The PDK used here is IHP SG13G2 with a modified .lib file: the timing, capacitance and power values were changed, while the .lef, .gds and wire RC files are unchanged. All results below are for the modified .lib, and differ from what the original PDK gives.

**config.mk**
```make
export PLATFORM = ihp-sg13g2
export DESIGN_NAME = lsu
export DESIGN_NICKNAME = d
export VERILOG_FILES = /design/src/rtl/lsu.sv
export SDC_FILE = /design/constraint.sdc
export NUM_CORES = 1
export LEC_CHECK = 0
export BUFFER_PORTS_ARGS = -buffer_cell sg13g2_buf_2
export CORE_MARGIN = 25
export CORE_UTILIZATION = 47
export CTS_BUF_LIST = sg13g2_buf_16
export DETAILED_ROUTE_END_ITERATION = 16
export LIB_FILES = /design/modified/sg13g2_stdcell_typ_1p20V_25C.lib
export PLACE_DENSITY = 0.82
export SETUP_SLACK_MARGIN = 0.3
export SYNTH_ARGS = -nofsm -noshare
export SYNTH_HDL_FRONTEND = slang
export SYNTH_SLANG_ARGS = --single-unit
```
**constraint.sdc**
```tcl
create_clock -name clk -period 1.05 [get_ports clk]
set_clock_uncertainty 0.2 [all_clocks]
set_input_delay 0.21 -clock clk [delete_from_list [all_inputs] [get_ports clk]]
set_output_delay 0.21 -clock clk [all_outputs]
set_load 0.005 [all_outputs]
```
**src/rtl/lsu.sv**
```systemverilog
// Load/store unit: runs one request/ready transaction per memory instruction
// against byte-laned data memory and stalls the core until it completes.
// Optional build macro: LSU_MISALIGN_CHECK_EN enables misaligned-access detection
// (halfword with a[0]=1, word with a!=0) which suppresses the access.
module lsu (
    input  logic        clk,
    input  logic        rst_n,
    input  logic        MemRead,
    input  logic        MemWrite,
    input  logic [2:0]  funct3,
    input  logic [31:0] ALUout,
    input  logic [31:0] WD,
    output logic [31:0] RDout,
    output logic        Done,
    output logic        Stall,
    output logic        MisAlign,
    output logic        mem_req,
    output logic        mem_we,
    output logic [31:0] mem_addr,
    output logic [3:0]  mem_be,
    output logic [31:0] mem_wdata,
    input  logic [31:0] mem_rdata,
    input  logic        mem_ready
);

    typedef enum logic [1:0] {IDLE, BUSY, DONE} state_t;

    state_t      state_reg, state_next;
    logic [31:0] addr_reg;
    logic [3:0]  be_reg;
    logic [31:0] wdata_reg;
    logic        we_reg;
    logic [1:0]  a_reg;
    logic        byte_reg, half_reg, uns_reg;
    logic [31:0] rdata_reg;

    logic        is_byte, is_half, is_unsigned, access;
    logic        misalign_raw, start;
    logic [1:0]  a_raw, eff_a;
    logic [3:0]  be_new;
    logic [31:0] wdata_new;
    logic [7:0]  lane_bytes [4];
    logic [7:0]  ld_byte;
    logic [15:0] ld_half;
    logic [31:0] load_ext;

    assign a_raw  = ALUout[1:0];
    assign access = MemRead | MemWrite;

    // Size/sign decode; undefined encodings fall through to word
    always_comb begin
        is_byte     = (funct3 == 3'b000) || (funct3 == 3'b100);
        is_half     = (funct3 == 3'b001) || (funct3 == 3'b101);
        is_unsigned = funct3[2] & (is_byte | is_half);
    end

`ifdef LSU_MISALIGN_CHECK_EN
    // Misaligned halfword/word accesses are flagged and never issued
    always_comb begin
        misalign_raw = (is_half & a_raw[0]) | (~is_byte & ~is_half & (a_raw != 2'b00));
        eff_a        = a_raw;
    end
`else
    // Without checking, low address bits below the access size are dropped
    always_comb begin
        misalign_raw = 1'b0;
        if (is_byte)
            eff_a = a_raw;
        else if (is_half)
            eff_a = {a_raw[1], 1'b0};
        else
            eff_a = 2'b00;
    end
`endif

    assign start = (state_reg == IDLE) & access & ~misalign_raw;

    // Byte-lane enables and lane-replicated store data for the new access
    always_comb begin
        if (is_byte) begin
            be_new    = 4'b0001 << eff_a;
            wdata_new = {4{WD[7:0]}};
        end else if (is_half) begin
            be_new    = eff_a[1] ? 4'b1100 : 4'b0011;
            wdata_new = {2{WD[15:0]}};
        end else begin
            be_new    = 4'b1111;
            wdata_new = WD;
        end
    end

    // State register
    always_ff @(posedge clk or negedge rst_n) begin
        if (!rst_n)
            state_reg <= IDLE;
        else
            state_reg <= state_next;
    end

    // Capture the request at issue and the read data at completion
    always_ff @(posedge clk or negedge rst_n) begin
        if (!rst_n) begin
            addr_reg  <= '0;
            be_reg    <= '0;
            wdata_reg <= '0;
            we_reg    <= 1'b0;
            a_reg     <= '0;
            byte_reg  <= 1'b0;
            half_reg  <= 1'b0;
            uns_reg   <= 1'b0;
            rdata_reg <= '0;
        end else begin
            if (start) begin
                addr_reg  <= {ALUout[31:2], 2'b00};
                be_reg    <= be_new;
                wdata_reg <= wdata_new;
                we_reg    <= MemWrite;
                a_reg     <= eff_a;
                byte_reg  <= is_byte;
                half_reg  <= is_half;
                uns_reg   <= is_unsigned;
            end
            if ((state_reg == BUSY) && mem_ready && !we_reg)
                rdata_reg <= mem_rdata;
        end
    end

    // Next-state logic
    always_comb begin
        state_next = state_reg;
        case (state_reg)
            IDLE:    if (start) state_next = BUSY;
            BUSY:    if (mem_ready) state_next = DONE;
            DONE:    state_next = IDLE;
            default: state_next = IDLE;
        endcase
    end

    // Split the captured read word into its byte lanes
    generate
        for (genvar gi = 0; gi < 4; gi++) begin : g_lane
            assign lane_bytes[gi] = rdata_reg[8*gi +: 8];
        end
    endgenerate

    // Extract and extend the load result from the captured lane
    always_comb begin
        ld_byte = lane_bytes[a_reg];
        ld_half = a_reg[1] ? rdata_reg[31:16] : rdata_reg[15:0];
        if (byte_reg)
            load_ext = uns_reg ? {24'b0, ld_byte} : {{24{ld_byte[7]}}, ld_byte};
        else if (half_reg)
            load_ext = uns_reg ? {16'b0, ld_half} : {{16{ld_half[15]}}, ld_half};
        else
            load_ext = rdata_reg;
    end

    // Outputs; reset forces the combinational terms low at once
    always_comb begin
        Stall     = rst_n & (start | (state_reg == BUSY));
        MisAlign  = rst_n & (state_reg == IDLE) & access & misalign_raw;
        Done      = (state_reg == DONE);
        mem_req   = (state_reg == BUSY);
        mem_we    = mem_req & we_reg;
        mem_addr  = mem_req ? addr_reg  : '0;
        mem_be    = mem_req ? be_reg    : '0;
        mem_wdata = mem_req ? wdata_reg : '0;
        RDout     = (Done && !we_reg) ? load_ext : '0;
    end

endmodule

```
**ihp-sg13g2_excerpts/config.mk**
```make
# From ihp-sg13g2/config.mk (excerpt)
# A value set with ?= is a default, which the design's own settings replace.
export DONT_USE_CELLS += \
sg13g2_lgcp_1 \
sg13g2_sighold \
sg13g2_slgcp_1 \
sg13g2_dfrbp_2
export CORE_MARGIN ?= 17.5
export PLACE_DENSITY ?= 0.65
export MIN_ROUTING_LAYER    ?= Metal2
export MAX_ROUTING_LAYER    ?= Metal5
```
**ihp-sg13g2_excerpts/tech.lef**
```lef
# From ihp-sg13g2/lef/sg13g2_tech.lef (excerpt)
LAYER Metal1
  TYPE ROUTING ;
  DIRECTION HORIZONTAL ;
  PITCH 0.42 ;
  WIDTH 0.16 ;
END Metal1
LAYER Metal2
  TYPE ROUTING ;
  DIRECTION VERTICAL ;
  PITCH 0.48 ;
  WIDTH 0.20 ;
END Metal2
LAYER Metal3
  TYPE ROUTING ;
  DIRECTION HORIZONTAL ;
  PITCH 0.42 ;
  WIDTH 0.20 ;
END Metal3
LAYER Metal4
  TYPE ROUTING ;
  DIRECTION VERTICAL ;
  PITCH 0.48 ;
  WIDTH 0.20 ;
END Metal4
LAYER Metal5
  TYPE ROUTING ;
  DIRECTION HORIZONTAL ;
  PITCH 0.42 ;
  WIDTH 0.20 ;
END Metal5
# From ihp-sg13g2/lef/sg13g2_stdcell.lef (excerpt)
SITE CoreSite
  CLASS CORE ;
  SIZE 0.48 BY 3.78 ;
END CoreSite
```
**ihp-sg13g2_excerpts/setRC.tcl**
```tcl
# From ihp-sg13g2/setRC.tcl (excerpt)
# Resistance in kohm and capacitance in pF, per um of wire. Final timing uses extracted values instead.
set_layer_rc -layer Metal2 -resistance 2.53519E-03 -capacitance 1.69121E-04
set_layer_rc -layer Metal3 -resistance 1.54329E-03 -capacitance 1.82832E-04
set_layer_rc -layer Metal4 -resistance 6.31424E-04 -capacitance 1.66454E-04
set_layer_rc -layer Metal5 -resistance 6.84051E-04 -capacitance 8.57431E-05
set_wire_rc -signal -resistance 2.07259E-03 -capacitance 1.73072E-04
set_wire_rc -clock -resistance 2.48603E-03 -capacitance 1.44812E-04
```
**ihp-sg13g2_excerpts/modified/cells.lib**
```liberty
/* modified .lib (not the original values) */
/* Excerpt of the modified library that the flow read. Cells: for some kinds of gate, the type with
   the most total area after synthesis (run 1). Some cells of the worst setup path after layout (run
   1) are included. Some of that path's arcs have their delay table, with only the index points near
   the path's slews and loads. Where several tables fit an arc's edges, the slowest sets its delay;
   tables that set no delay on this path are left out. Further tables are examples, with their first
   few index points only. Other cells, attributes and tables are omitted. */
/* /design/modified/sg13g2_stdcell_typ_1p20V_25C.lib (modified) */
library (sg13g2_stdcell_typ_1p20V_25C) {
  delay_model : table_lookup;
  capacitive_load_unit (1,pf);
  leakage_power_unit : "1pW";
  time_unit : "1ns";
  voltage_unit : "1V";
  input_threshold_pct_fall : 50;
  input_threshold_pct_rise : 50;
  nom_voltage : 1.2;
  output_threshold_pct_fall : 50;
  output_threshold_pct_rise : 50;
  slew_lower_threshold_pct_fall : 20;
  slew_lower_threshold_pct_rise : 20;
  slew_upper_threshold_pct_fall : 80;
  slew_upper_threshold_pct_rise : 80;
  power_lut_template (POWER_7x7ds1) {
    variable_1 : input_transition_time;
    variable_2 : total_output_net_capacitance;
  }
  lu_table_template (TIMING_DELAY_7x7ds1) {
    variable_1 : input_net_transition;
    variable_2 : total_output_net_capacitance;
  }
  power_lut_template (passive_POWER_7x1ds1) {
    variable_1 : input_transition_time;
  }
  cell (sg13g2_a21oi_1) {
    area : 9.072;
    cell_leakage_power : 127.069;
    pin (Y) {
      direction : "output";
      function : "!((A1*A2)+B1)";
    }
    pin (A1) {
      direction : "input";
      capacitance : 0.00328517;
    }
    pin (A2) {
      direction : "input";
      capacitance : 0.00332394;
    }
    pin (B1) {
      direction : "input";
      capacitance : 0.00313734;
    }
  }
  cell (sg13g2_a22oi_1) {
    area : 10.8486;
    pin (Y) {
      direction : "output";
      function : "!((A1*A2)+(B1*B2))";
      timing () {
        related_pin : "B1";
        timing_sense : negative_unate;
        timing_type : combinational;
        when : "(A1 * !A2)";
        cell_fall (TIMING_DELAY_7x7ds1) {
          index_1 ("0.0186, 0.0966");
          index_2 ("0.001, 0.0234");
          values ( \
            "0.0404682, 0.136499", \
            "0.0670261, 0.174868" \
          );
        }
      }
    }
    pin (A1) {
      direction : "input";
      capacitance : 0.00338293;
    }
    pin (A2) {
      direction : "input";
      capacitance : 0.0033743;
    }
    pin (B1) {
      direction : "input";
      capacitance : 0.00331128;
    }
    pin (B2) {
      direction : "input";
      capacitance : 0.00328678;
    }
  }
  cell (sg13g2_and2_1) {
    area : 9.072;
    cell_leakage_power : 125.225;
    pin (X) {
      direction : "output";
      function : "(A*B)";
      timing () {
        related_pin : "A";
        timing_sense : positive_unate;
        timing_type : combinational;
        cell_rise (TIMING_DELAY_7x7ds1) {
          index_1 ("0.0186, 0.0966");
          index_2 ("0.001, 0.0234, 0.039");
          values ( \
            "0.0556899, 0.113469, 0.150179", \
            "0.0827292, 0.141326, 0.177972" \
          );
        }
      }
      internal_power () {
        related_pin : "B";
        rise_power (POWER_7x7ds1) {
          index_1 ("0.0186, 0.0966, 0.174");
          index_2 ("0.001, 0.0234");
          values ( \
            "0.0089793, 0.00944177", \
            "0.00869601, 0.00911", \
            "0.0086444, 0.0089895" \
          );
        }
      }
    }
    pin (A) {
      direction : "input";
      capacitance : 0.00294937;
    }
    pin (B) {
      direction : "input";
      capacitance : 0.0029419;
    }
  }
  cell (sg13g2_buf_1) {
    area : 7.2576;
    cell_leakage_power : 80.5314;
    pin (X) {
      direction : "output";
      function : "A";
    }
    pin (A) {
      direction : "input";
      capacitance : 0.0026029;
    }
  }
  cell (sg13g2_buf_2) {
    area : 9.072;
    pin (X) {
      direction : "output";
      function : "A";
      timing () {
        related_pin : "A";
        timing_sense : positive_unate;
        timing_type : combinational;
        cell_fall (TIMING_DELAY_7x7ds1) {
          index_1 ("0.0186, 0.0966");
          index_2 ("0.001, 0.0468");
          values ( \
            "0.040902, 0.0821206", \
            "0.0652102, 0.1073" \
          );
        }
      }
    }
    pin (A) {
      direction : "input";
      capacitance : 0.00301215;
    }
  }
  cell (sg13g2_dfrbpq_1) {
    area : 48.9888;
    cell_leakage_power : 321.625;
    pin (Q) {
      direction : "output";
      function : "IQ";
    }
    pin (CLK) {
      direction : "input";
      capacitance : 0.00404373;
      internal_power () {
        rise_power (passive_POWER_7x1ds1) {
          index_1 ("0.0186, 0.0966");
          values ( \
            "0.0156865, 0.0151379" \
          );
        }
      }
    }
    pin (D) {
      direction : "input";
      capacitance : 0.00207265;
    }
    pin (RESET_B) {
      direction : "input";
      capacitance : 0.00742652;
    }
    ff (IQ,IQN) {
      clear : "RESET_B'";
      clocked_on : "CLK";
      next_state : "D";
    }
  }
  cell (sg13g2_dfrbpq_2) {
    area : 50.8032;
    pin (Q) {
      direction : "output";
      function : "IQ";
      timing () {
        related_pin : "CLK";
        timing_sense : non_unate;
        timing_type : rising_edge;
        cell_fall (TIMING_DELAY_7x7ds1) {
          index_1 ("0.0186, 0.0966");
          index_2 ("0.001, 0.0468, 0.078");
          values ( \
            "0.190147, 0.261253, 0.30122", \
            "0.232985, 0.304008, 0.344019" \
          );
        }
      }
    }
    pin (CLK) {
      direction : "input";
      capacitance : 0.00405743;
    }
    pin (D) {
      direction : "input";
      capacitance : 0.00207799;
    }
    pin (RESET_B) {
      direction : "input";
      capacitance : 0.00749085;
    }
    ff (IQ,IQN) {
      clear : "RESET_B'";
      clocked_on : "CLK";
      next_state : "D";
    }
  }
  cell (sg13g2_inv_1) {
    area : 5.4432;
    cell_leakage_power : 52.2927;
    pin (Y) {
      direction : "output";
      function : "!(A)";
      timing () {
        related_pin : "A";
        timing_sense : negative_unate;
        timing_type : combinational;
        cell_rise (TIMING_DELAY_7x7ds1) {
          index_1 ("0.0186, 0.0966");
          index_2 ("0.001, 0.0234");
          values ( \
            "0.0172743, 0.0713134", \
            "0.0334601, 0.106998" \
          );
        }
      }
    }
    pin (A) {
      direction : "input";
      capacitance : 0.0040431;
    }
  }
  cell (sg13g2_mux2_1) {
    area : 18.144;
    cell_leakage_power : 150.267;
    pin (X) {
      direction : "output";
      function : "(!S*A0)+(S*A1)";
      timing () {
        related_pin : "A0";
        timing_sense : positive_unate;
        timing_type : combinational;
        cell_rise (TIMING_DELAY_7x7ds1) {
          index_1 ("0.0186, 0.0966");
          index_2 ("0.001, 0.0234");
          values ( \
            "0.0521009, 0.0986729", \
            "0.0755211, 0.122313" \
          );
        }
      }
      internal_power () {
        related_pin : "S";
        rise_power (POWER_7x7ds1) {
          index_1 ("0.0186, 0.0966, 0.174");
          index_2 ("0.001, 0.0234");
          values ( \
            "0.0138875, 0.0144698", \
            "0.0137477, 0.0143005", \
            "0.0137, 0.0141444" \
          );
        }
      }
    }
    pin (A0) {
      direction : "input";
      capacitance : 0.00283616;
    }
    pin (A1) {
      direction : "input";
      capacitance : 0.0029423;
    }
    pin (S) {
      direction : "input";
      capacitance : 0.00515132;
    }
  }
  cell (sg13g2_nand2_1) {
    area : 7.2576;
    cell_leakage_power : 68.2463;
    pin (Y) {
      direction : "output";
      function : "!(A*B)";
      timing () {
        related_pin : "A";
        timing_sense : negative_unate;
        timing_type : combinational;
        cell_rise (TIMING_DELAY_7x7ds1) {
          index_1 ("0.0186, 0.0966");
          index_2 ("0.001, 0.0234");
          values ( \
            "0.0233995, 0.0894661", \
            "0.0450168, 0.133398" \
          );
        }
      }
    }
    pin (A) {
      direction : "input";
      capacitance : 0.00314566;
    }
    pin (B) {
      direction : "input";
      capacitance : 0.00324615;
    }
  }
  cell (sg13g2_nor2_2) {
    area : 10.8864;
    pin (Y) {
      direction : "output";
      function : "!(A+B)";
      timing () {
        related_pin : "A";
        timing_sense : negative_unate;
        timing_type : combinational;
        cell_rise (TIMING_DELAY_7x7ds1) {
          index_1 ("0.0186, 0.0966");
          index_2 ("0.001, 0.0234");
          values ( \
            "0.029152, 0.0785902", \
            "0.0464188, 0.101305" \
          );
        }
      }
    }
    pin (A) {
      direction : "input";
      capacitance : 0.00887908;
    }
    pin (B) {
      direction : "input";
      capacitance : 0.00857461;
    }
  }
  cell (sg13g2_nor2b_1) {
    area : 9.072;
    cell_leakage_power : 97.6935;
    pin (Y) {
      direction : "output";
      function : "!(A+!B_N)";
    }
    pin (A) {
      direction : "input";
      capacitance : 0.00447292;
    }
    pin (B_N) {
      direction : "input";
      capacitance : 0.00346687;
    }
  }
  cell (sg13g2_o21ai_1) {
    area : 9.072;
    cell_leakage_power : 119.042;
    pin (Y) {
      direction : "output";
      function : "!((A1+A2)*B1)";
      timing () {
        related_pin : "A1";
        timing_sense : negative_unate;
        timing_type : combinational;
        cell_rise (TIMING_DELAY_7x7ds1) {
          index_1 ("0.0186, 0.0966, 0.174");
          index_2 ("0.001, 0.0234, 0.039");
          values ( \
            "0.0427786, 0.143121, 0.21183", \
            "0.0610229, 0.16386, 0.23275", \
            "0.0728858, 0.18161, 0.250751" \
          );
        }
      }
    }
    pin (A1) {
      direction : "input";
      capacitance : 0.00404586;
    }
    pin (A2) {
      direction : "input";
      capacitance : 0.00400872;
    }
    pin (B1) {
      direction : "input";
      capacitance : 0.00385156;
    }
  }
  cell (sg13g2_tielo) {
    area : 7.2576;
    cell_leakage_power : 37.0227;
    pin (L_LO) {
      direction : "output";
      function : "0";
    }
  }
}
```
# results with the modified .lib
-- Cells and area after synthesis (run 1), for the excerpt's cell types
- cells by type (cell ; number ; total area (um2)):
    dfrbpq_1 ; 106 ; 5192.8
    mux2_1 ; 101 ; 1832.5
    and2_1 ; 69 ; 626.0
    a21oi_1 ; 47 ; 426.4
    nand2_1 ; 42 ; 304.8
    o21ai_1 ; 32 ; 290.3
    nor2b_1 ; 27 ; 244.9
    buf_1 ; 28 ; 203.2
    buf_2 ; 11 ; 99.8
    inv_1 ; 2 ; 10.9
    nor2_2 ; 1 ; 10.9
    a22oi_1 ; 1 ; 10.8
    tielo ; 1 ; 7.3
    other types (12) ; 77 ; 981.6
    all cells ; 545 ; 10242.3

-- Slew, load and delay along the final worst setup path (run 1)
With extracted wires. A load is pins plus wire; the timer also models wire resistance, so a delay can differ from the table's value at that load.
- kind: reg2out
- launch clock arrival: 0.1440 ns
- arcs (cell ; pins ; edge in and out ; input wire delay (ns) ; input slew (ns) ; fanout ; load (pF) ; cell delay (ns) ; arrival at the output (ns)):
    dfrbpq_2 ; CLK to Q ; rise to fall ; 0.0000 ; 0.0180 ; 4 ; 0.0213 ; 0.2211 ; 0.3651
    buf_1 ; A to X ; fall to fall ; 0.0002 ; 0.0515 ; 1 ; 0.0120 ; 0.0628 ; 0.4281
    nor2_2 ; A to Y ; fall to rise ; 0.0002 ; 0.0310 ; 2 ; 0.0154 ; 0.0640 ; 0.4922
    a22oi_1 ; B1 to Y ; rise to fall ; 0.0002 ; 0.0626 ; 1 ; 0.0071 ; 0.0834 ; 0.5759
    a21o_1 ; A1 to X ; fall to fall ; 0.0001 ; 0.0693 ; 1 ; 0.0136 ; 0.1517 ; 0.7278
    buf_8 ; A to X ; fall to fall ; 0.0002 ; 0.0596 ; 7 ; 0.0615 ; 0.0691 ; 0.7970
    buf_2 ; A to X ; fall to fall ; 0.0012 ; 0.0258 ; 2 ; 0.0148 ; 0.0555 ; 0.8537
    a21oi_2 ; B1 to Y ; fall to rise ; 0.0000 ; 0.0232 ; 1 ; 0.0067 ; 0.0607 ; 0.9145
    buf_2 ; A to X ; rise to rise ; 0.0001 ; 0.0580 ; 1 ; 0.0142 ; 0.0638 ; 0.9783
- arrival: 0.9786 ns
- data required time: 0.6400 ns
- slack: -0.3386 ns

# results with the modified .lib
==> metrics, run 1 <==
remaining number of nets flagged by the antenna check after routing 0; HPWL Detailed 22,250 um; CTS Sinks 106; distinct cell type count of the synthesized netlist 25; maximum operating frequency 720.2 MHz; max-slew headroom at the worst pin 93.40%; cell area after technology mapping 10,240 um^2; GRT Total Usage a little over 10%; count of routing violations after the opening detailed-route iteration 382; count of final setup violators 206; Overflow after GRT 0; maximum net fanout on the critical path 7; Via Count 5,627; run status finished, violations left; commonest register cell after synthesis sg13g2_dfrbpq_1; portion of the clock cycle consumed by the worst path in the final layout 132.2%; post-placement setup slack -0.1658 ns; worst setup margin -0.3386 ns; Worst-Skew Late Latency 0.14 ns; area of all placed cells without fillers 16,710 um^2; buffering stage count on the worst path with inverters included 4; critical path class reg -> out; Seq cells post-synth 106; gate count of the mapped netlist 545; CTS max path bufs 2; dominant cell type by area after synthesis sg13g2_dfrbpq_1; ratio of total power to cell area ~1700 nW/um^2; Initial DRT Pass Iterations 4; class of the tightest hold or removal check in -> reg; CTS clock-pin slew for the worst setup and hold paths 0.02 ns; most numerous cell types in the synthesized netlist sg13g2_dfrbpq_1, sg13g2_mux2_1, sg13g2_and2_1; tap cells 0; top cells by area, synth sg13g2_dfrbpq_1, sg13g2_mux2_1, sg13g2_and2_1; CTS tree built; leakage power between 300 and 400 nW; pin count of the biggest net entering global routing 17; number of max-slew violations in the final report 0; via count of the first global-routing pass approximately 5,700; RSZ-0062 raised after global routing yes; Die Span Y 197.6 um; sequential cell area fraction in the yosys report 50.70%; number of rows in the core area 38; number of clock buffers inserted by TritonCTS 17; die area 39,050 um^2; Final Net Count 1,038; Avg Cell Area, Syn 18.79 um^2; Cell Chain, Critical Path buf_1 -> nor2_2 -> a22oi_1 -> a21o_1 -> buf_8 -> buf_2 -> a21oi_2 -> buf_2; violated checks max-fanout violations, negative setup slack; count of H-tree levels built during CTS 4; most frequent CP cell sg13g2_buf_2; post-layout util 79.18%; data arrival at the endpoint of the critical path 0.98 ns; Core Region 21,100 um^2; maximum ir drop on the vdd rail 21,260 uV; proportion of netlist area held by the largest area contributor 50.70%; endpoint type of the worst setup path output pin; number of failing hold endpoints at the final stage 0; GP Congestion 0.5986; n_diodes 0; detailed-route wire length per cell 33.62 um; placed cell areas 13,170 um^2; clk root buf sg13g2_buf_16; required time at the endpoint of the critical path 0.64 ns; slowest library cell on the worst path sg13g2_dfrbpq_2; wirelength, routed between 30,000 and 40,000 um; critical path's largest stage delay 0.22 ns; area growth from synthesis to layout 63.10%; DP Cell Count about 830; Die X 197.6 um; routed vias/inst just under 6; fraction of layout instances using a drive strength above 1 between 40% and 50%; global-route wire length before repair 43,980 um; cell with the most instances after synthesis sg13g2_dfrbpq_1; number of buffer cells added on primary ports 205; number of max-fanout violations in the final report 1; critical path's top delay family compound AO/OA/AOI/OAI gates; final-layout worst hold slack 0.01973 ns; final critical path time including I/O delays and setup between 1 and 1.5 ns; slew at the pin with the worst max-slew slack 0.1654 ns; final routed DRC violation total 0; warnings from Yosys 1; final cell count without fillers 947; type of element launching the critical path register; number of antenna violations at the first check in global routing 0; starting utilization of the core area 48.55%; Top Ports 209; number of max-cap violations 0
-- final cells by class --
| cell class | count | area [um^2] |
|---|---|---|
| clock buffers | 17 | 771.1 |
| clock inverters | 15 | 81.65 |
| fillers | 724 | 4393 |
| inverters | 2 | 10.89 |
| multi-input cells | 389 | 4933 |
| flip-flops and latches | 106 | 5202 |
| tie cells | 3 | 21.77 |
| repair buffers | 415 | 5685 |
-- cell usage in the layout, fill, tap and decap left out --
| cell | instances |
|---|---|
| sg13g2_nor3_2 | 10 |
| sg13g2_inv_1 | 17 |
| sg13g2_nand2_1 | 16 |
| sg13g2_nor2_1 | 9 |
| sg13g2_nand2_2 | 26 |
| sg13g2_nand3_1 | 2 |
| sg13g2_a21o_1 | 1 |
| sg13g2_nand2b_1 | 23 |
| sg13g2_mux4_1 | 7 |
| sg13g2_o21ai_1 | 32 |
| sg13g2_a21oi_1 | 19 |
| sg13g2_and2_1 | 67 |
| sg13g2_tielo | 3 |
| sg13g2_buf_8 | 31 |
| sg13g2_a22oi_1 | 1 |
| sg13g2_dfrbpq_2 | 5 |
| sg13g2_nor2_2 | 12 |
| sg13g2_mux2_1 | 101 |
| sg13g2_buf_2 | 229 |
| sg13g2_dlygate4sd3_1 | 59 |
| sg13g2_nor2b_2 | 4 |
| sg13g2_nor2b_1 | 26 |
| sg13g2_buf_16 | 47 |
| sg13g2_buf_4 | 10 |
| sg13g2_a221oi_1 | 1 |
| sg13g2_a21oi_2 | 29 |
| sg13g2_and2_2 | 3 |
| sg13g2_dfrbpq_1 | 101 |
| sg13g2_buf_1 | 56 |
-- layer usage --
layer | vias to the layer above | track usage, % | wire [um] | share of wire (%)
Metal4 | 7 | 0.6911 | 1621 | 5.1
Metal5 | - | 0 | 22 | 0.069
Metal1 | 2727 | - | - | -
Metal3 | 229 | 14.17 | 12290 | 39
Metal2 | 2664 | 27.01 | 17900 | 56
-- stage by stage --
| stage | total power, mW | TNS (ns) |
|---|---|---|
| 2_1_floorplan | 18.87 | -3.728 |
| 3_3_place_gp | 20.67 | -7.939 |
| 3_5_place_dp | 20.97 | -11.17 |
| 4_1_cts | 26.51 | -30.60 |
| 5_1_grt | 29.10 | -45.27 |
| 6_report | 28.17 | -32.53 |
-- final timing paths --
kind	slack, ns	cells after the start	endpoint	from
worst min-delay path	0.02	2	state_reg[1]	mem_ready
worst max register to register	-0.13	8	rdata_reg[2]	state_reg[0]
max in group asynchronous	0.32	3	wdata_reg[6]	rst_n
min in group asynchronous	0.14	2	wdata_reg[12]	rst_n
worst max-delay path	-0.34	8	RDout[26]	a_reg[1]
worst min register to register	0.11	2	wdata_reg[16]	wdata_reg[16]
-- timing repair --
item / CTS / global route
pin swaps: 3 / 15
resized for setup: 102 / 58
setup endpoints to repair: 216 / 216
hold buffers: 46 / 13
hold endpoints to repair: 46 / 14
setup buffers: 12 / 17
-- cells by family (layout without fill, tap and decap cells) --
| logic type | after synthesis | count (layout) | synth area share (%) |
|---|---|---|---|
| AO/OA/AOI/OAI | 83 | 83 | 7.511 |
| other | 1 | 3 | 0.07086 |
| flip-flops | 106 | 106 | 50.70 |
| buffers and inverters | 49 | 449 | 4.641 |
| AND/OR/NAND/NOR | 198 | 198 | 16.58 |
| multiplexers | 108 | 108 | 20.50 |
-- where the power goes --
group / switching, mW / internal [mW]
Sequential: 0.974 / 11.7
Clock: 1.52 / 2.40
Combinational: 4.20 / 7.37
Total: 6.70 / 21.5
No activity file was read; power rests on OpenSTA's default activity.
==> run 2: changes to the inputs <==
- CORE_UTILIZATION: 47 -> 52
- PLACE_DENSITY: 0.82 -> 0.86
- clock period: 1.05 -> 1.4 ns (I/O delays scaled with it)
# results with the modified .lib
==> metrics, run 2 (synthesis results as in run 1) <==
run status finished, violations left; violated checks max-fanout violations, negative setup slack; Metal2 layer wirelength in the final routing approximately 17,000 um; Top Ports 209; number of rows in the core area 36; pin count of the biggest net entering global routing 17; tap cells 0; n_diodes 0; Initial DRT Pass Iterations 5; total power of the final layout 20.86 mW; fill cell count 593; quantity of hold-fixing buffers added after cts 0; wirelength, routed around 33,000 um; switching share of power between 20% and 30%; portion of the clock cycle consumed by the worst path in the final layout 106.6%; CTS tree built; slew at the pin with the worst max-slew slack 0.2213 ns; Via Count 5,734; remaining number of nets flagged by the antenna check after routing 0; starting utilization of the core area a little over half; CTS clock-pin slew for the worst setup and hold paths roughly 0.020 ns; wire length on Metal4 2271 um; post-placement setup slack -0.0007373 ns; Final Net Count 986; count of H-tree levels built during CTS 4; area taken by multi-input logic gates 4850 um^2; number of failing hold endpoints at the final stage 0; leakage power 286.4 nW; portion of total power attributed to the clock network about 14%; CTS max path bufs 2; fraction of layout instances using a drive strength above 1 43.24%; HPWL Detailed 21,840 um; Worst-Skew Late Latency 0.14 ns; sequential cell area in the final layout 5207 um^2; Core Region 19,010 um^2; Cell Chain, Critical Path nor2b_2 -> nand2b_1 -> a21o_2 -> buf_4 -> buf_8 -> a21oi_2 -> buf_2; final cell count without fillers roughly 900; final critical path time including I/O delays and setup 1.492 ns; final-layout worst hold slack 0.07589 ns; number of clock buffers inserted by TritonCTS 17; data arrival at the endpoint of the critical path slightly above 1 ns; most common cell after layout, fill and taps aside sg13g2_buf_2; Die Span Y between 150 and 200 um; number of max-fanout violations in the final report 1; detailed-route wire length per cell 36.36 um; type of element launching the critical path register; die area between 30,000 and 40,000 um^2; number of max-cap violations 0; RSZ-0062 raised after global routing yes; count of final setup violators 33; buffering stage count on the worst path with inverters included 3; GRT Total Usage 10.64%; global-route wire length before repair 42,720 um; number of antenna violations at the first check in global routing 0; critical path's largest stage delay 0.21 ns; clk root buf sg13g2_buf_16; endpoint type of the worst setup path output pin; net switching power figure ~5.1 mW; Overflow after GRT 0; detailed-routed wire length on Metal3 13,110 um; area growth from synthesis to layout 50.52%; Total Neg Setup Slack -1.803 ns; maximum net fanout on the critical path 4; number of buffer cells added on primary ports just over 200; required time at the endpoint of the critical path 0.92 ns; via count of the first global-routing pass 5,535; routed vias/inst 6.407; Logic pwr share 39.9%; critical path class reg -> out; portion of total power attributed to sequential cells 45.9%; Die X roughly 190 um; DP Cell Count slightly below 800; maximum operating frequency 670.3 MHz; final routed DRC violation total 0; GP Congestion 0.5942; count of routing violations after the opening detailed-route iteration 632; Int Pwr 15.76 mW; number of max-slew violations in the final report 0; worst setup margin -0.09177 ns; max-slew headroom at the worst pin between 90% and 100%; slowest library cell on the worst path sg13g2_a21o_2; critical path's top delay family compound AO/OA/AOI/OAI gates; CTS Sinks 106; most frequent cells in the layout sg13g2_buf_2, sg13g2_mux2_1, sg13g2_dfrbpq_1; ratio of total power to cell area 1353 nW/um^2; maximum ir drop on the vdd rail 19,230 uV; class of the tightest hold or removal check in -> reg
[run 2: cell count changes in the layout (fill, tap and decap cells not counted), moves of 9 or more]
cell and change:
sg13g2_buf_1 +11, sg13g2_nand2_2 -11, sg13g2_buf_8 +9, sg13g2_buf_16 -11, sg13g2_nand2_1 +11, sg13g2_dlygate4sd3_1 -59
[run 2: final timing paths]
| check | startpoint | end | slack [ns] | depth (start not counted) |
|---|---|---|---|---|
| min in group asynchronous | rst_n | addr_reg[7] | 0.15 | 1 |
| max in group asynchronous | rst_n | wdata_reg[13] | 0.36 | 4 |
| worst min register to register | wdata_reg[18] | wdata_reg[18] | 0.11 | 2 |
| worst min-delay path | mem_rdata[12] | rdata_reg[12] | 0.08 | 2 |
| worst max register to register | state_reg[0] | rdata_reg[15] | 0.10 | 9 |
| worst max-delay path | state_reg[1] | RDout[28] | -0.09 | 7 |
[run 2: area by class of cell]
class,instances,area share (%)
multi-input combinational,389,31.46
sequential,106,33.78
clock inverter,15,0.5296
inverter,2,0.07061
timing repair buffer,363,29.02
clock buffer,17,5.002
tie,3,0.1412
[run 2: stage by stage]
| step | utilization [%] | area (um^2) |
|---|---|---|
| 5_1_grt | 81.11 | 15420 |
| 3_5_place_dp | 65.77 | 12500 |
| 2_1_floorplan | - | 10440 |
| 4_1_cts | 76.35 | 14510 |
| 3_3_place_gp | 65.77 | 12500 |
| 6_report | 81.11 | 15420 |
[run 2: power by group through the flow]
stage               clock, mW  combinational, mW  sequential [mW]
global route             3.07               8.73             9.67
finish                   2.96               8.33             9.56
detailed placement          0               5.67             9.47
floorplan                   0               4.10             9.23
global placement            0               5.49             9.42
CTS                      2.94               6.93             9.48
[run 2: what timing repair did]
item	4_1_cts	5_1_grt
pin swaps	17	19
endpoints found under the setup margin	132	181
setup buffers	54	14
gates resized for setup	119	92
[run 2: worst register-to-register path, stage delays in order (launching register included)]
cell and delay (ns):
sg13g2_dfrbpq_2 0.22, sg13g2_buf_1 0.05, sg13g2_buf_2 0.05, sg13g2_nor2b_2 0.10, sg13g2_buf_2 0.08, sg13g2_and2_2 0.09, sg13g2_nor2b_2 0.11, sg13g2_buf_2 0.08
sg13g2_buf_8 0.06, sg13g2_mux2_1 0.11
[run 2: layer usage]
| layer | vias up | share of wire (%) | global-route usage (%) |
|---|---|---|---|
| Metal4 | 5 | 7.0 | 0.4785 |
| Metal1 | 2629 | - | - |
| Metal5 | - | 0.15 | 0 |
| Metal3 | 326 | 40 | 15.69 |
| Metal2 | 2774 | 53 | 27.79 |
==> run 3: changes to the inputs <==
- ABC_AREA: not set -> 1
- CORE_UTILIZATION: 52 -> 53
- PLACE_DENSITY: 0.86 -> 0.87
# results with the modified .lib
==> metrics, run 3 <==
switching share of power 30.53%; count of final setup violators 32; hold-critical path depth 3; starting utilization of the core area between 50 and 60%; routed vias/inst 6.936; net switching power figure 7.268 mW; wire length on Metal4 5483 um; post-layout util 86.72%; worst reg2reg path startpoint state_reg[0]; distinct cell type count of the synthesized netlist 25; critical path class reg -> out; top cells by area, synth sg13g2_dfrbpq_1, sg13g2_nor2b_1, sg13g2_o21ai_1; number of rows in the core area 37; dominant cell type by area after synthesis sg13g2_dfrbpq_1; area fraction in compound gates after synthesis 13.72%; proportion of netlist area held by the largest area contributor 48.25%; CTS max path bufs 2; ratio of total power to cell area 1386 nW/um^2; Critical R2R Capture be_reg[1]; area growth from synthesis to layout 59.60%; CTS clock-pin slew for the worst setup and hold paths ~0.02 ns; most frequent cells in the layout sg13g2_buf_2, sg13g2_dfrbpq_1, sg13g2_nor2b_2; area share of xor/xnor cells in the synthesized design 0%; fraction of layout instances using a drive strength above 1 a little under three fifths; global-route layer with the greatest usage Metal2; slew at the pin with the worst max-slew slack about 0.28 ns; maximum operating frequency roughly 670 MHz; pin count of the biggest net entering global routing 17; number of max-fanout violations in the final report 1; n_diodes 0; origin of the worst min-delay path mem_rdata[15]; Top Ports 209; number of failing hold endpoints at the final stage 0; detailed-route wire length per cell 40.93 um; warnings from Yosys 1; type of element launching the critical path register; cell area after technology mapping 10,760 um^2; Simple-Gate Fraction of Synth Area a little under a quarter; GP Congestion between 0.5 and 0.6; clk root buf sg13g2_buf_16; DP Cell Count ~960; combinational family with the most area after synthesis simple AND/OR/NAND/NOR gates; Initial DRT Pass Iterations 4; Core Region ~20,000 um^2; via count of the first global-routing pass 6,188; class of the tightest hold or removal check in -> reg; Logic pwr share 47.0%; Worst-Skew Late Latency approximately 0.16 ns; CTS tree built; required time at the endpoint of the critical path 0.92 ns; Die Span Y 192.5 um; number of cells on the worst reg-to-reg path 13; Reg2Reg Setup Slack 0.07 ns; portion of the clock cycle consumed by the worst path in the final layout 106.3%; Int Pwr 16.54 mW; wirelength, routed between 40,000 and 50,000 um; number of clock buffers inserted by TritonCTS 17; total power of the final layout 23.80 mW; leakage power roughly 290 nW; final cell count without fillers 1,042; remaining number of nets flagged by the antenna check after routing 0; worst setup margin -0.08784 ns; Overflow after GRT 0; Via Count 7,227; portion of total power attributed to the clock network 12.8%; run status finished, violations left; max-slew headroom at the worst pin about 89%; HPWL Detailed 22,240 um; Final Net Count 1,133; portion of netlist area occupied by mux cells 6.576%; portion of total power attributed to sequential cells ~40%; CTS Sinks roughly 110; Metal4 layer usage reported by global route less than 1%; fraction of Metal2 tracks used by global routing between 20% and 30%; data arrival at the endpoint of the critical path 1.01 ns; number of max-slew violations in the final report 0; cell with the most instances after synthesis sg13g2_dfrbpq_1; endpoint type of the worst setup path output pin; global-route wire length before repair 46,560 um; end point of the worst hold path rdata_reg[15]; Avg Cell Area, Syn 15.64 um^2; Die X about 190 um; violated checks max-fanout violations, negative setup slack; number of max-cap violations 0; Metal2 layer wirelength in the final routing 20,270 um; number of antenna violations at the first check in global routing 0; GRT Total Usage roughly 11%; maximum ir drop on the vdd rail ~17,000 uV; final routed DRC violation total 0; sequential cell area fraction in the yosys report about half; die area 37,050 um^2; most numerous cell types in the synthesized netlist sg13g2_dfrbpq_1, sg13g2_nor2b_1, sg13g2_o21ai_1; maximum net fanout on the critical path 8; commonest register cell after synthesis sg13g2_dfrbpq_1; detailed-routed wire length on Metal3 16,700 um; RSZ-0062 raised after global routing yes; number of buffer cells added on primary ports between 200 and 250; count of H-tree levels built during CTS 4; tap cells 0; Total Neg Setup Slack -1.972 ns; most common cell after layout, fill and taps aside sg13g2_buf_2; Seq cells post-synth 106; count of routing violations after the opening detailed-route iteration 903; Metal3 Resource Use GR 17.04%; final-layout worst hold slack 0.07710 ns; gate count of the mapped netlist around 690; final critical path time including I/O delays and setup roughly 1.5 ns
-- run 3: cell types whose count changed after synthesis, moves of 33 or more --
cell            change
sg13g2_and2_1      -69
sg13g2_inv_1       +41
sg13g2_mux2_1      -62
sg13g2_nor2_1      +33
sg13g2_nor2b_1     +66
sg13g2_o21ai_1     +54
-- run 3: cell families after synthesis --
kind of cell,Yosys count
other,1
multiplexers,39
flip-flops,106
AO/OA/AOI/OAI,158
AND/OR/NAND/NOR,284
buffers and inverters,100
-- run 3: layout make-up --
type | instances | area, um^2
clock buffers | 17 | 771.1
clock inverters | 15 | 81.65
fillers | 463 | 2629
inverters | 50 | 332.0
multi-input cells | 481 | 5391
flip-flops and latches | 106 | 5207
tie cells | 3 | 21.77
repair buffers | 370 | 5371
-- run 3: how the worst max path moves through the flow --
stage	slack, ns	cells past startpoint	from	endpoint
finish	-0.09	10	a_reg[1]	RDout[28]
global route	-0.19	10	a_reg[1]	RDout[28]
CTS	-0.001	10	a_reg[1]	RDout[18]
detailed placement	0.04	7	state_reg[1]	RDout[31]
global placement	0.06	7	state_reg[1]	RDout[31]
floorplan	0.1	8	a_reg[1]	RDout[29]
-- run 3: what timing repair did --
action                                  in CTS  in global routing
gates resized for setup                    244                172
endpoints found under the setup margin     128                206
hold buffers                                 0                  0
setup buffers                               32                 23
pin swaps                                   28                 46
endpoints found under the hold margin        0                  0
-- run 3: stage by stage --
step | cell area [um^2] | setup WS (ns)
6_report | 17180 | -0.08784
5_1_grt | 17180 | -0.1892
4_1_cts | 15690 | -0.001444
3_5_place_dp | 12980 | 0.03510
3_3_place_gp | 12980 | 0.05704
2_1_floorplan | 10800 | 0.09557
-- run 3: worst max-delay path, stage by stage (launching register included) --
cell             delay, ns
sg13g2_dfrbpq_2       0.23
sg13g2_buf_1          0.09
sg13g2_nand2_2        0.06
sg13g2_o21ai_1        0.05
sg13g2_nor2_2         0.06
sg13g2_nor3_2         0.10
sg13g2_buf_8          0.08
sg13g2_buf_8          0.06
sg13g2_nor2_2         0.03
sg13g2_nor2b_2        0.04
sg13g2_buf_2          0.06
-- run 3: layer usage --
metal	share of wire [%]	vias up
Metal2	48	3492
Metal1	-	3016
Metal4	13	35
Metal5	0.47	-
Metal3	39	684
-- run 3: power groups by stage --
stage               sequential, mW  combinational (mW)  clock, mW
detailed placement            9.31                6.26          0
global placement              9.30                6.11          0
CTS                           9.32                8.61       2.95
global route                  9.64                11.7       3.14
floorplan                     9.10                4.54          0
finish                        9.56                11.2       3.04
